<file path="src/rtl/rand_sampler_pkg.sv">
// rand_sampler_pkg: shared state encoding, request modes and counter width for rand_sampler.
package rand_sampler_pkg;
  typedef enum logic [1:0] {IDLE, MASK, DRAW, RESP} state_e;
  localparam logic MODE_BERN = 1'b0;
  localparam logic MODE_BOUND = 1'b1;
  localparam int TRIES_W = 4;
endpackage

</file>
<file path="src/rtl/rand_mask_gen.sv">
// rand_mask_gen: smallest all-ones mask covering N-1, so masked draws land in [0, 2N).
module rand_mask_gen (
  input  logic [31:0] n_i,
  output logic [31:0] mask_o
);
  always_comb begin
    mask_o = n_i - 32'd1;
    mask_o = mask_o | (mask_o >> 1);
    mask_o = mask_o | (mask_o >> 2);
    mask_o = mask_o | (mask_o >> 4);
    mask_o = mask_o | (mask_o >> 8);
    mask_o = mask_o | (mask_o >> 16);
  end
endmodule

</file>
<file path="src/rtl/rand_sampler.sv">
// rand_sampler: turns PRNG words into Bernoulli decisions or bounded integers,
// using masked rejection sampling with a deterministic fallback after MAX_TRIES draws.
module rand_sampler
  import rand_sampler_pkg::*;
#(
  parameter int unsigned MAX_TRIES = 8
) (
  input  logic               clk,
  input  logic               rst_n,
  input  logic [31:0]        rnd_data,
  input  logic               rnd_valid,
  output logic               rnd_ready,
  input  logic               req_valid,
  output logic               req_ready,
  input  logic               req_mode,
  input  logic [31:0]        req_arg,
  output logic               rsp_valid,
  input  logic               rsp_ready,
  output logic [31:0]        rsp_data,
  output logic               rsp_err,
  output logic               rsp_fallback,
  output logic [TRIES_W-1:0] rsp_tries
);
  localparam logic [TRIES_W-1:0] MAX_T = TRIES_W'(MAX_TRIES);
  state_e state_q, state_d;
  logic mode_q, mode_d, err_q, err_d, fb_q, fb_d;
  logic [31:0] arg_q, arg_d, mask_q, mask_d, data_q, data_d, mask_w, cand;
  logic [TRIES_W-1:0] tries_q, tries_d, tries_inc;
  rand_mask_gen u_mask (.n_i(arg_q), .mask_o(mask_w));
  assign cand = rnd_data & mask_q;
  assign tries_inc = tries_q + TRIES_W'(1);
  always_comb begin
    state_d = state_q;
    mode_d = mode_q;
    arg_d = arg_q;
    mask_d = mask_q;
    data_d = data_q;
    err_d = err_q;
    fb_d = fb_q;
    tries_d = tries_q;
    case (state_q)
      IDLE: if (req_valid) begin
        mode_d = req_mode;
        arg_d = req_arg;
        tries_d = '0;
        data_d = '0;
        fb_d = 1'b0;
        err_d = req_mode == MODE_BOUND && req_arg == '0;
        state_d = req_mode == MODE_BERN ? DRAW : req_arg == '0 ? RESP : MASK;
      end
      MASK: begin
        mask_d = mask_w;
        state_d = DRAW;
      end
      DRAW: if (rnd_valid) begin
        if (mode_q == MODE_BERN) begin
          data_d = {31'b0, rnd_data < arg_q};
          state_d = RESP;
        end else if (cand < arg_q) begin
          data_d = cand;
          state_d = RESP;
        end else begin
          tries_d = tries_inc;
          // mask < 2N, so cand - N lands in [0,N) without underflow
          if (tries_inc == MAX_T) begin
            data_d = cand - arg_q;
            fb_d = 1'b1;
            state_d = RESP;
          end
        end
      end
      RESP: state_d = rsp_ready ? IDLE : RESP;
    endcase
  end
  always_ff @(posedge clk or negedge rst_n) begin
    if (!rst_n) begin
      state_q <= IDLE;
      mode_q <= MODE_BERN;
      arg_q <= '0;
      mask_q <= '0;
      data_q <= '0;
      err_q <= 1'b0;
      fb_q <= 1'b0;
      tries_q <= '0;
    end else begin
      state_q <= state_d;
      mode_q <= mode_d;
      arg_q <= arg_d;
      mask_q <= mask_d;
      data_q <= data_d;
      err_q <= err_d;
      fb_q <= fb_d;
      tries_q <= tries_d;
    end
  end
  assign req_ready = state_q == IDLE;
  assign rnd_ready = state_q == DRAW;
  assign rsp_valid = state_q == RESP;
  assign rsp_data = data_q;
  assign rsp_err = err_q;
  assign rsp_fallback = fb_q;
  assign rsp_tries = tries_q;
endmodule

</file>
<file path="config.mk">
export PLATFORM = asap7
export DESIGN_NAME = rand_sampler
export DESIGN_NICKNAME = d
export VERILOG_FILES = /design/src/rtl/rand_sampler_pkg.sv /design/src/rtl/rand_mask_gen.sv /design/src/rtl/rand_sampler.sv
export SDC_FILE = /design/constraint.sdc
export NUM_CORES = 1
export LEC_CHECK = 0
export ABC_AREA = 1
export BUFFER_PORTS_ARGS = -buffer_cell BUFx2_ASAP7_75t_R
export CORE_ASPECT_RATIO = 1.5
export CORE_UTILIZATION = 59
export CORNER = BC
export CTS_CLUSTER_DIAMETER = 20
export DETAILED_ROUTE_END_ITERATION = 10
export GPL_TIMING_DRIVEN = 0
export MAX_ROUTING_LAYER = M5
export PLACE_DENSITY_LB_ADDON = 0.3
export SLEW_MARGIN = 25
export SYNTH_ARGS = -nofsm -noshare
export SYNTH_HDL_FRONTEND = slang
export SYNTH_SLANG_ARGS = --single-unit
</file>
<file path="constraint.sdc">
# times in ps, capacitances in fF
create_clock -name clk -period 805 [get_ports clk]
set_input_delay 161 -clock clk [delete_from_list [all_inputs] [get_ports clk]]
set_output_delay 161 -clock clk [all_outputs]
set_load 2 [all_outputs]
</file>
==> metrics.md, run 1 <==
| Metric | Value |
|---|---|
| Status | finished, final reports clean |
| Residual DRC | 0 |
| Distinct cells, synth | 44 |
| Clk sink count | 105 |
| First-pass DRT Iterations | 4 |
| Final period util | 50.7% |
| IO Count | 111 |
| CP Launch Type | input port |
| Filler cells | 1545 |
| Die extent in x | between 15 and 20 um |
| CTS Buf Count | 9 |
| Most common cell after layout, fill and taps aside | INVx1 |
| Fin crit period | 408 ps |
| Worst Setup Path Type | in -> reg |
| HPWL Detailed | around 2.9 mm |
| IO Port Bufs | 110 |
| Hold Path Class | reg -> reg |
| Clk_skew | 4.86 ps |
| Vias after detailed routing | 11100 |
| Die Ht | 21.8 um |
| Sequential cell area fraction in the yosys report | 25.8% |
| Total area of sequential cells | 39.8 um2 |
| Hold-fix buffers at CTS | 0 |
| Worst-skew pair later-pin latency | between 50 and 60 ps |
| Measured slew at the worst slew-check pin | 96.5 ps |
| Synth Flop Type | DFFASRHQNx1 |
| Core footprint | 260 um2 |
| CTS tree | done |
| Num rows | 73 |
| Total track usage | 16.2% |
| Clock slew at reported path FFs | 24 ps |
| Relative slew slack | 69.8% |
| Most frequent cells in the layout | INVx1, NOR2x1, NAND2x1 |
| Fin. max-slew vios | 0 |
| Setup bufs post-CTS | 0 |
| Worst EP arrival | between 400 and 500 ps |
| Global route overflow | 0 |
| Number of synthesized register bits | 105 |
| Syn_area_per_cell | around 0.12 um2 |
| Final Hold Viols | 0 |
| Starting Density | 59.5% |
| Vias in the first global route | 10700 |
| Hold slack | around 40 ps |
| Setup TNS | 0 ps |
| First-pass GRT wire length | 5.18 mm |
| Worst vdd ir | 0.00293 V |
| Count of final setup violators | 0 |
| Ratio of cells with drive above 1 in the final layout | between 30 and 40% |
| Post-DR vias/cell | 6.60 |
| Critical path capture point type | flip-flop |
| Antenna cell count | 0 |
| Routability cong. | 0.613 |
| Static Leak | approximately 100 nW |
| Max Buffers Root-to-Sink | 2 |
| Post-layout net count | 1604 |
| Maximum number of pins on one net before global-route repair | 44 |
| Routed wire length | 3.29 mm |
| P&R area growth vs syn | 12.7% |
| Warnings from Yosys | 1 |
| Antenna-violating nets left | 0 |
| Max Fclk | 2450 MHz |
| Multi-input gate area | ~100 um2 |
| Cell Area, Synth | 155 um2 |
| Post-synthesis cell count | 1306 |
| CP max FO | 10 |
| Routed len/inst | 1.95 um |
| Clk root buf | BUFx4 |
| Detailed router's first-iteration violation count | 125 |
| Async S/R FF share, synth | 100% |
| Die ar. | approximately 330 um2 |
| R2r setup slk | between 400 and 500 ps |
| Max-Cap Viols | 0 |
| Pwr dens | 11800 mW/mm2 |
| Critical Path RT | 844 ps |
| Htree depth | 3 |
| PostCTS Resize Cnt | 0 |
| RSZ-0062 raised after global routing | false |
==> flip-flops by register name, summed over array words and instances, names as in the netlist <==
register      count
mask_q           32
arg_q            32
rsp_data         32
rsp_fallback      1
rsp_err           1
state_q           2
mode_q            1
rsp_tries         4
==> layer usage <==
metal | GRT usage, % | wire length (um) | part of all wire [%] | vias up
M1 | - | - | - | 4500
M2 | 23.6 | 1030 | 31 | 6040
M3 | 30.1 | 1920 | 58 | 497
M4 | 1.93 | 222 | 6.7 | 74
M5 | 3.90 | 115 | 3.5 | 0
M6 | - | 0 | 0 | 0
M7 | - | 0 | 0 | -
==> synthesized netlist by cell type, types with 2 or more instances <==
library cell / n / area, um2
AND2x4: 14 / 2.04
XNOR2x2: 19 / 3.05
NOR2x1: 156 / 13.6
OA211x2: 2 / 0.233
NAND2x1: 150 / 13.1
AO21x1: 122 / 10.7
AOI21x1: 78 / 9.10
NOR2x2: 11 / 1.60
OR2x2: 11 / 0.962
AND3x4: 6 / 1.22
OR4x1: 9 / 0.919
OAI21x1: 87 / 10.1
NAND3x1: 9 / 1.44
AND3x1: 37 / 3.24
INVx1: 181 / 7.92
BUFx4f: 2 / 0.233
NOR3x1: 6 / 0.962
MAJx2: 7 / 0.919
AO22x1: 2 / 0.262
XOR2x2: 30 / 4.81
BUFx2: 24 / 1.75
AND4x1: 4 / 0.408
BUFx3: 10 / 0.875
AND3x2: 2 / 0.204
DFFASRHQNx1: 105 / 39.8
BUFx12f: 4 / 1.05
OR5x1: 5 / 0.583
BUFx6f: 13 / 1.90
NAND2x2: 41 / 5.98
OA21x2: 33 / 3.37
AO21x2: 3 / 0.306
INVx2: 14 / 0.816
INVx3: 3 / 0.219
AOI22x1: 12 / 1.75
OA22x2: 7 / 1.02
AND2x2: 79 / 6.91
==> metrics by stage <==
stage | instances | utilization (%) | total power, mW | cell area (um2) | setup slack (ps)
finish | 1684 | 67.1 | 2.05 | 174 | 397
global route | 1684 | 67.1 | 2.12 | 174 | 392
CTS | 1684 | 67.1 | 2.05 | 174 | 403
detailed placement | 1668 | 66.2 | 1.94 | 172 | 347
global placement | 1666 | 66.0 | 1.92 | 171 | 349
floorplan | 1410 | - | 1.74 | 159 | 410
==> critical path, stage by stage <==
cell and delay (ps):
BUFx2 17, INVx2 7, NOR2x1 14, XOR2x1 25, NOR2x1 12, AO21x2 24, NAND2x2 14, AOI21x1 11
OAI21x1 24, AOI21x1 25, AOI21x1 37, NAND2x1 21, BUFx3 29, OAI21x1 13
==> path summary, 6_finish.rpt <==
kind	cells past startpoint	start	end
worst max-delay path	14	rnd_data[3]	rsp_data[22]
worst min-delay path	1	mask_q[19]	mask_q[19]
worst max register to register	12	arg_q[0]	rsp_data[22]
worst min register to register	1	mask_q[19]	mask_q[19]
max in group asynchronous	3	rst_n	arg_q[27]
min in group asynchronous	1	rst_n	rsp_data[3]
==> report_power, final <==
group | switching (mW) | internal, mW | total [mW]
logic | 0.930 | 0.670 | 1.60
registers | 0.0417 | 0.290 | 0.332
clock network | 0.0736 | 0.0422 | 0.116
total | 1.05 | 1.00 | 2.05
==> layout make-up <==
class / instances / area share (%)
multi-input cells: 948 / 57.3
flip-flops and latches: 105 / 22.9
inverters: 199 / 5.20
repair buffers: 112 / 4.98
plain buffers: 53 / 3.33
tie cells: 105 / 2.64
well taps: 146 / 2.44
clock buffers: 11 / 0.703
clock inverters: 5 / 0.536
==> cell families after synthesis <==
logic type | Yosys count | share of synthesized area (%)
xor gates and xnor gates | 50 | 5.20
and+or+nand+nor | 542 | 34.6
AOI/OAI and AO/OA | 348 | 24.1
adders and majority gates | 8 | 0.727
other | 1 | 0.0283
DFF | 105 | 25.8
buffers and inverters | 252 | 9.62
Power figures use the tool's default switching activity.
==> run 2, diff against run 1 <==
--- a/config.mk
+++ b/config.mk
@@ -8,7 +8,7 @@
 export ABC_AREA = 1
 export BUFFER_PORTS_ARGS = -buffer_cell BUFx2_ASAP7_75t_R
 export CORE_ASPECT_RATIO = 1.5
-export CORE_UTILIZATION = 59
+export CORE_UTILIZATION = 55
 export CORNER = BC
 export CTS_CLUSTER_DIAMETER = 20
 export DETAILED_ROUTE_END_ITERATION = 10
==> constraint.sdc (replaced) <==
# times in ps, capacitances in fF
create_clock -name clk -period 340 [get_ports clk]
set_input_delay 68 -clock clk [delete_from_list [all_inputs] [get_ports clk]]
set_output_delay 68 -clock clk [all_outputs]
set_load 2 [all_outputs]
==> run 2 against run 1 <==
Worst setup slack got worse by 390 ps. Sequential power grew 140%. Critical endpoint is now mask_q[4]. Critical path type is now reg -> reg. Critical path depth is 1 lower.
==> metrics.md, run 2 (synthesis gave the netlist of run 1 again) <==
| Metric | Value |
|---|---|
| CP top delay family | simple AND/OR/NAND/NOR gates |
| Max incr delay on CP | 59 ps (+22 ps) |
| Core footprint | 276 um2 (+6.1%) |
| Worst-skew pair later-pin latency | 54 ps (about the same) |
| Most common cell after layout, fill and taps aside | INVx1 |
| Routed len/inst | 1.95 um (-0.20%) |
| Post-DP Area | 172 um2 (about the same) |
| Vias in the first global route | 10500 (-1.5%) |
| Status | finished, final reports clean |
| Measured slew at the worst slew-check pin | 95.6 ps (-0.919 ps) |
| Crit-path slowest cell | DFFASRHQNx1 |
| IO Count | 111 (unchanged) |
| Worst R2R Path Depth | 13 (+1) |
| Ratio of cells with drive above 1 in the final layout | 30.6% (+0.47 points) |
| Clk sink count | 105 (unchanged) |
| Antenna-violating nets left | 0 (unchanged) |
| Starting Density | 56.1% (-3.4 points) |
| Residual DRC | 0 (unchanged) |
| Post-DR vias/cell | 6.49 (-1.7%) |
| Vias after detailed routing | 11000 (-1.1%) |
| Setup slack after layout | 9.35 ps (-388 ps) |
| Count of final setup violators | 0 (unchanged) |
| Static Leak | 103 nW (+0.67%) |
| IO Port Bufs | 110 (unchanged) |
| Total power | 4.88 mW (+140%) |
| Post-route cell area | 175 um2 (+0.40%) |
| Worst EP arrival | 369 ps (-77 ps) |
| Max Fclk | around 3000 MHz |
| Post-layout net count | 1611 (+0.44%) |
| Routed wire length | 3.31 mm (+0.39%) |
| Critical path capture point type | flip-flop |
| Reg-to-reg endpoint | mask_q[4] |
| Maximum number of pins on one net before global-route repair | 45 (+2.3%) |
| Routability cong. | 0.630 (+2.8%) |
| RSZ-0062 raised after global routing | false |
| Relative slew slack | 70.1% (+0.29 points) |
| Htree depth | 3 (unchanged) |
| CP max FO | 6 (-4) |
| Max Buffers Root-to-Sink | 2 (unchanged) |
| WL M4 | 210 um (-5.4%) |
| Antenna cell count | 0 (unchanged) |
| Global route overflow | 0 (unchanged) |
| Hold Path Class | in -> async |
| CTS Buf Count | 9 (unchanged) |
| Num rows | 75 (+2.7%) |
| Clk_skew | 4.45 ps (-0.416 ps) |
| Final period util | 97.3% |
| Clk root buf | BUFx4 |
| R2r setup slk | 9 ps (-434 ps) |
| Pre-CTS setup slack | -27.1 ps (-374 ps) |
| HPWL Detailed | 2.96 mm (+0.86%) |
| CP Capture Point | mask_q[4] |
| Non-filler cells, final | 1694 (+0.59%) |
| Max-Cap Viols | 0 (unchanged) |
| Detailed router's first-iteration violation count | 107 (-14%) |
| R2r startpoint | arg_q[0] |
| CP Launch Type | flip-flop |
| CTS tree | done |
| Critical Path RT | 379 ps (-465 ps) |
| Worst path depth | 13 (-1) |
| Hold-fix buffers at CTS | 0 (unchanged) |
| Die ar. | 353 um2 (+6.4%) |
| Die Ht | 22.5 um (+3.2%) |
| First-pass DRT Iterations | 4 (unchanged) |
| Clock slew at reported path FFs | 24 ps (about the same) |
| Worst vdd ir | 0.00618 V (+110%) |
| Utilization after layout | 63.5% (-3.6 points) |
| P&R area growth vs syn | 13.2% |
| Worst Path Buf+Inv | 0 (-3) |
| Final Hold Viols | 0 (unchanged) |
| Routed wire length on M3 | 1.89 mm (-1.7%) |
| Most frequent cells in the layout | INVx1, NOR2x1, NAND2x1 |
| Die extent in x | 15.7 um (+3.1%) |
| Fin. max-slew vios | 0 (unchanged) |
| Worst Setup Path Type | reg -> reg |
| Pwr dens | 27900 mW/mm2 (+140%) |
| Fin crit period | 331 ps |
| First-pass GRT wire length | 5.13 mm (-0.83%) |
| Worst path cell trace | NAND2x2 -> NOR2x1 -> NAND2x1 -> NOR2x2 -> NAND2x1 -> XNOR2x2 -> NAND2x1 -> NOR2x2 -> NAND2x1 -> NOR2x1 -> NAND3x1 -> NOR3x1 -> AOI21x1 |
| Crit. Startpoint | arg_q[0] |
| Total track usage | 15.2% (-1.0 points) |
| CP most frequent cell | NAND2x1 |
| M2 Routed Length | 1.07 mm (+3.5%) |
| Cells after DPL | 1672 (+0.24%) |
run 2: area by class of cell:
| cell class | instances | area (um2) |
|---|---|---|
| clock buffers | 11 | 1.33 |
| clock inverters | 4 | 0.612 |
| plain buffers | 53 | 5.80 |
| fillers | 1676 | 101 |
| well taps | 150 | 4.37 |
| inverters | 199 | 9.07 |
| flip-flops and latches | 105 | 39.8 |
| multi-input cells | 948 | 99.9 |
| repair buffers | 119 | 9.35 |
| tie cells | 105 | 4.59 |
run 2: repair_timing:
| action | in CTS | in global routing |
|---|---|---|
| pin swaps | 1 | 2 |
| endpoints found under the setup margin | 31 | 35 |
| gates resized for setup | 0 | 3 |
| setup buffers | 2 | 5 |
run 2: worst min-delay path by stage:
stage	from	end	slack, ps	cells past startpoint
6_report	rst_n	mask_q[30]	20	1
5_1_grt	rst_n	mask_q[30]	20	1
4_1_cts	rst_n	mask_q[31]	19	1
3_5_place_dp	rsp_tries[3]	rsp_tries[3]	39	1
3_3_place_gp	rsp_tries[3]	rsp_tries[3]	38	1
2_1_floorplan	rsp_tries[3]	rsp_tries[3]	37	1
run 2: layer usage:
metal | part of all wire (%) | up-vias | track usage [%]
M1 | - | 4513 | -
M6 | 0 | 0 | -
M7 | 0 | - | -
M3 | 57 | 484 | 27.8
M4 | 6.4 | 78 | 1.83
M5 | 4.1 | 0 | 4.16
M2 | 32 | 5913 | 22.2
run 2: power breakdown:
| group | internal, mW | switching (mW) |
|---|---|---|
| clock network | 0.106 | 0.166 |
| logic | 1.61 | 2.21 |
| registers | 0.687 | 0.0972 |
run 2: metrics by stage:
stage	setup TNS, ps	hold slack [ps]
after floorplan	0	37.0
after global placement	-595	38.4
after detailed placement	-692	38.9
after CTS	0	18.6
after global routing	0	20.2
final	0	20.5
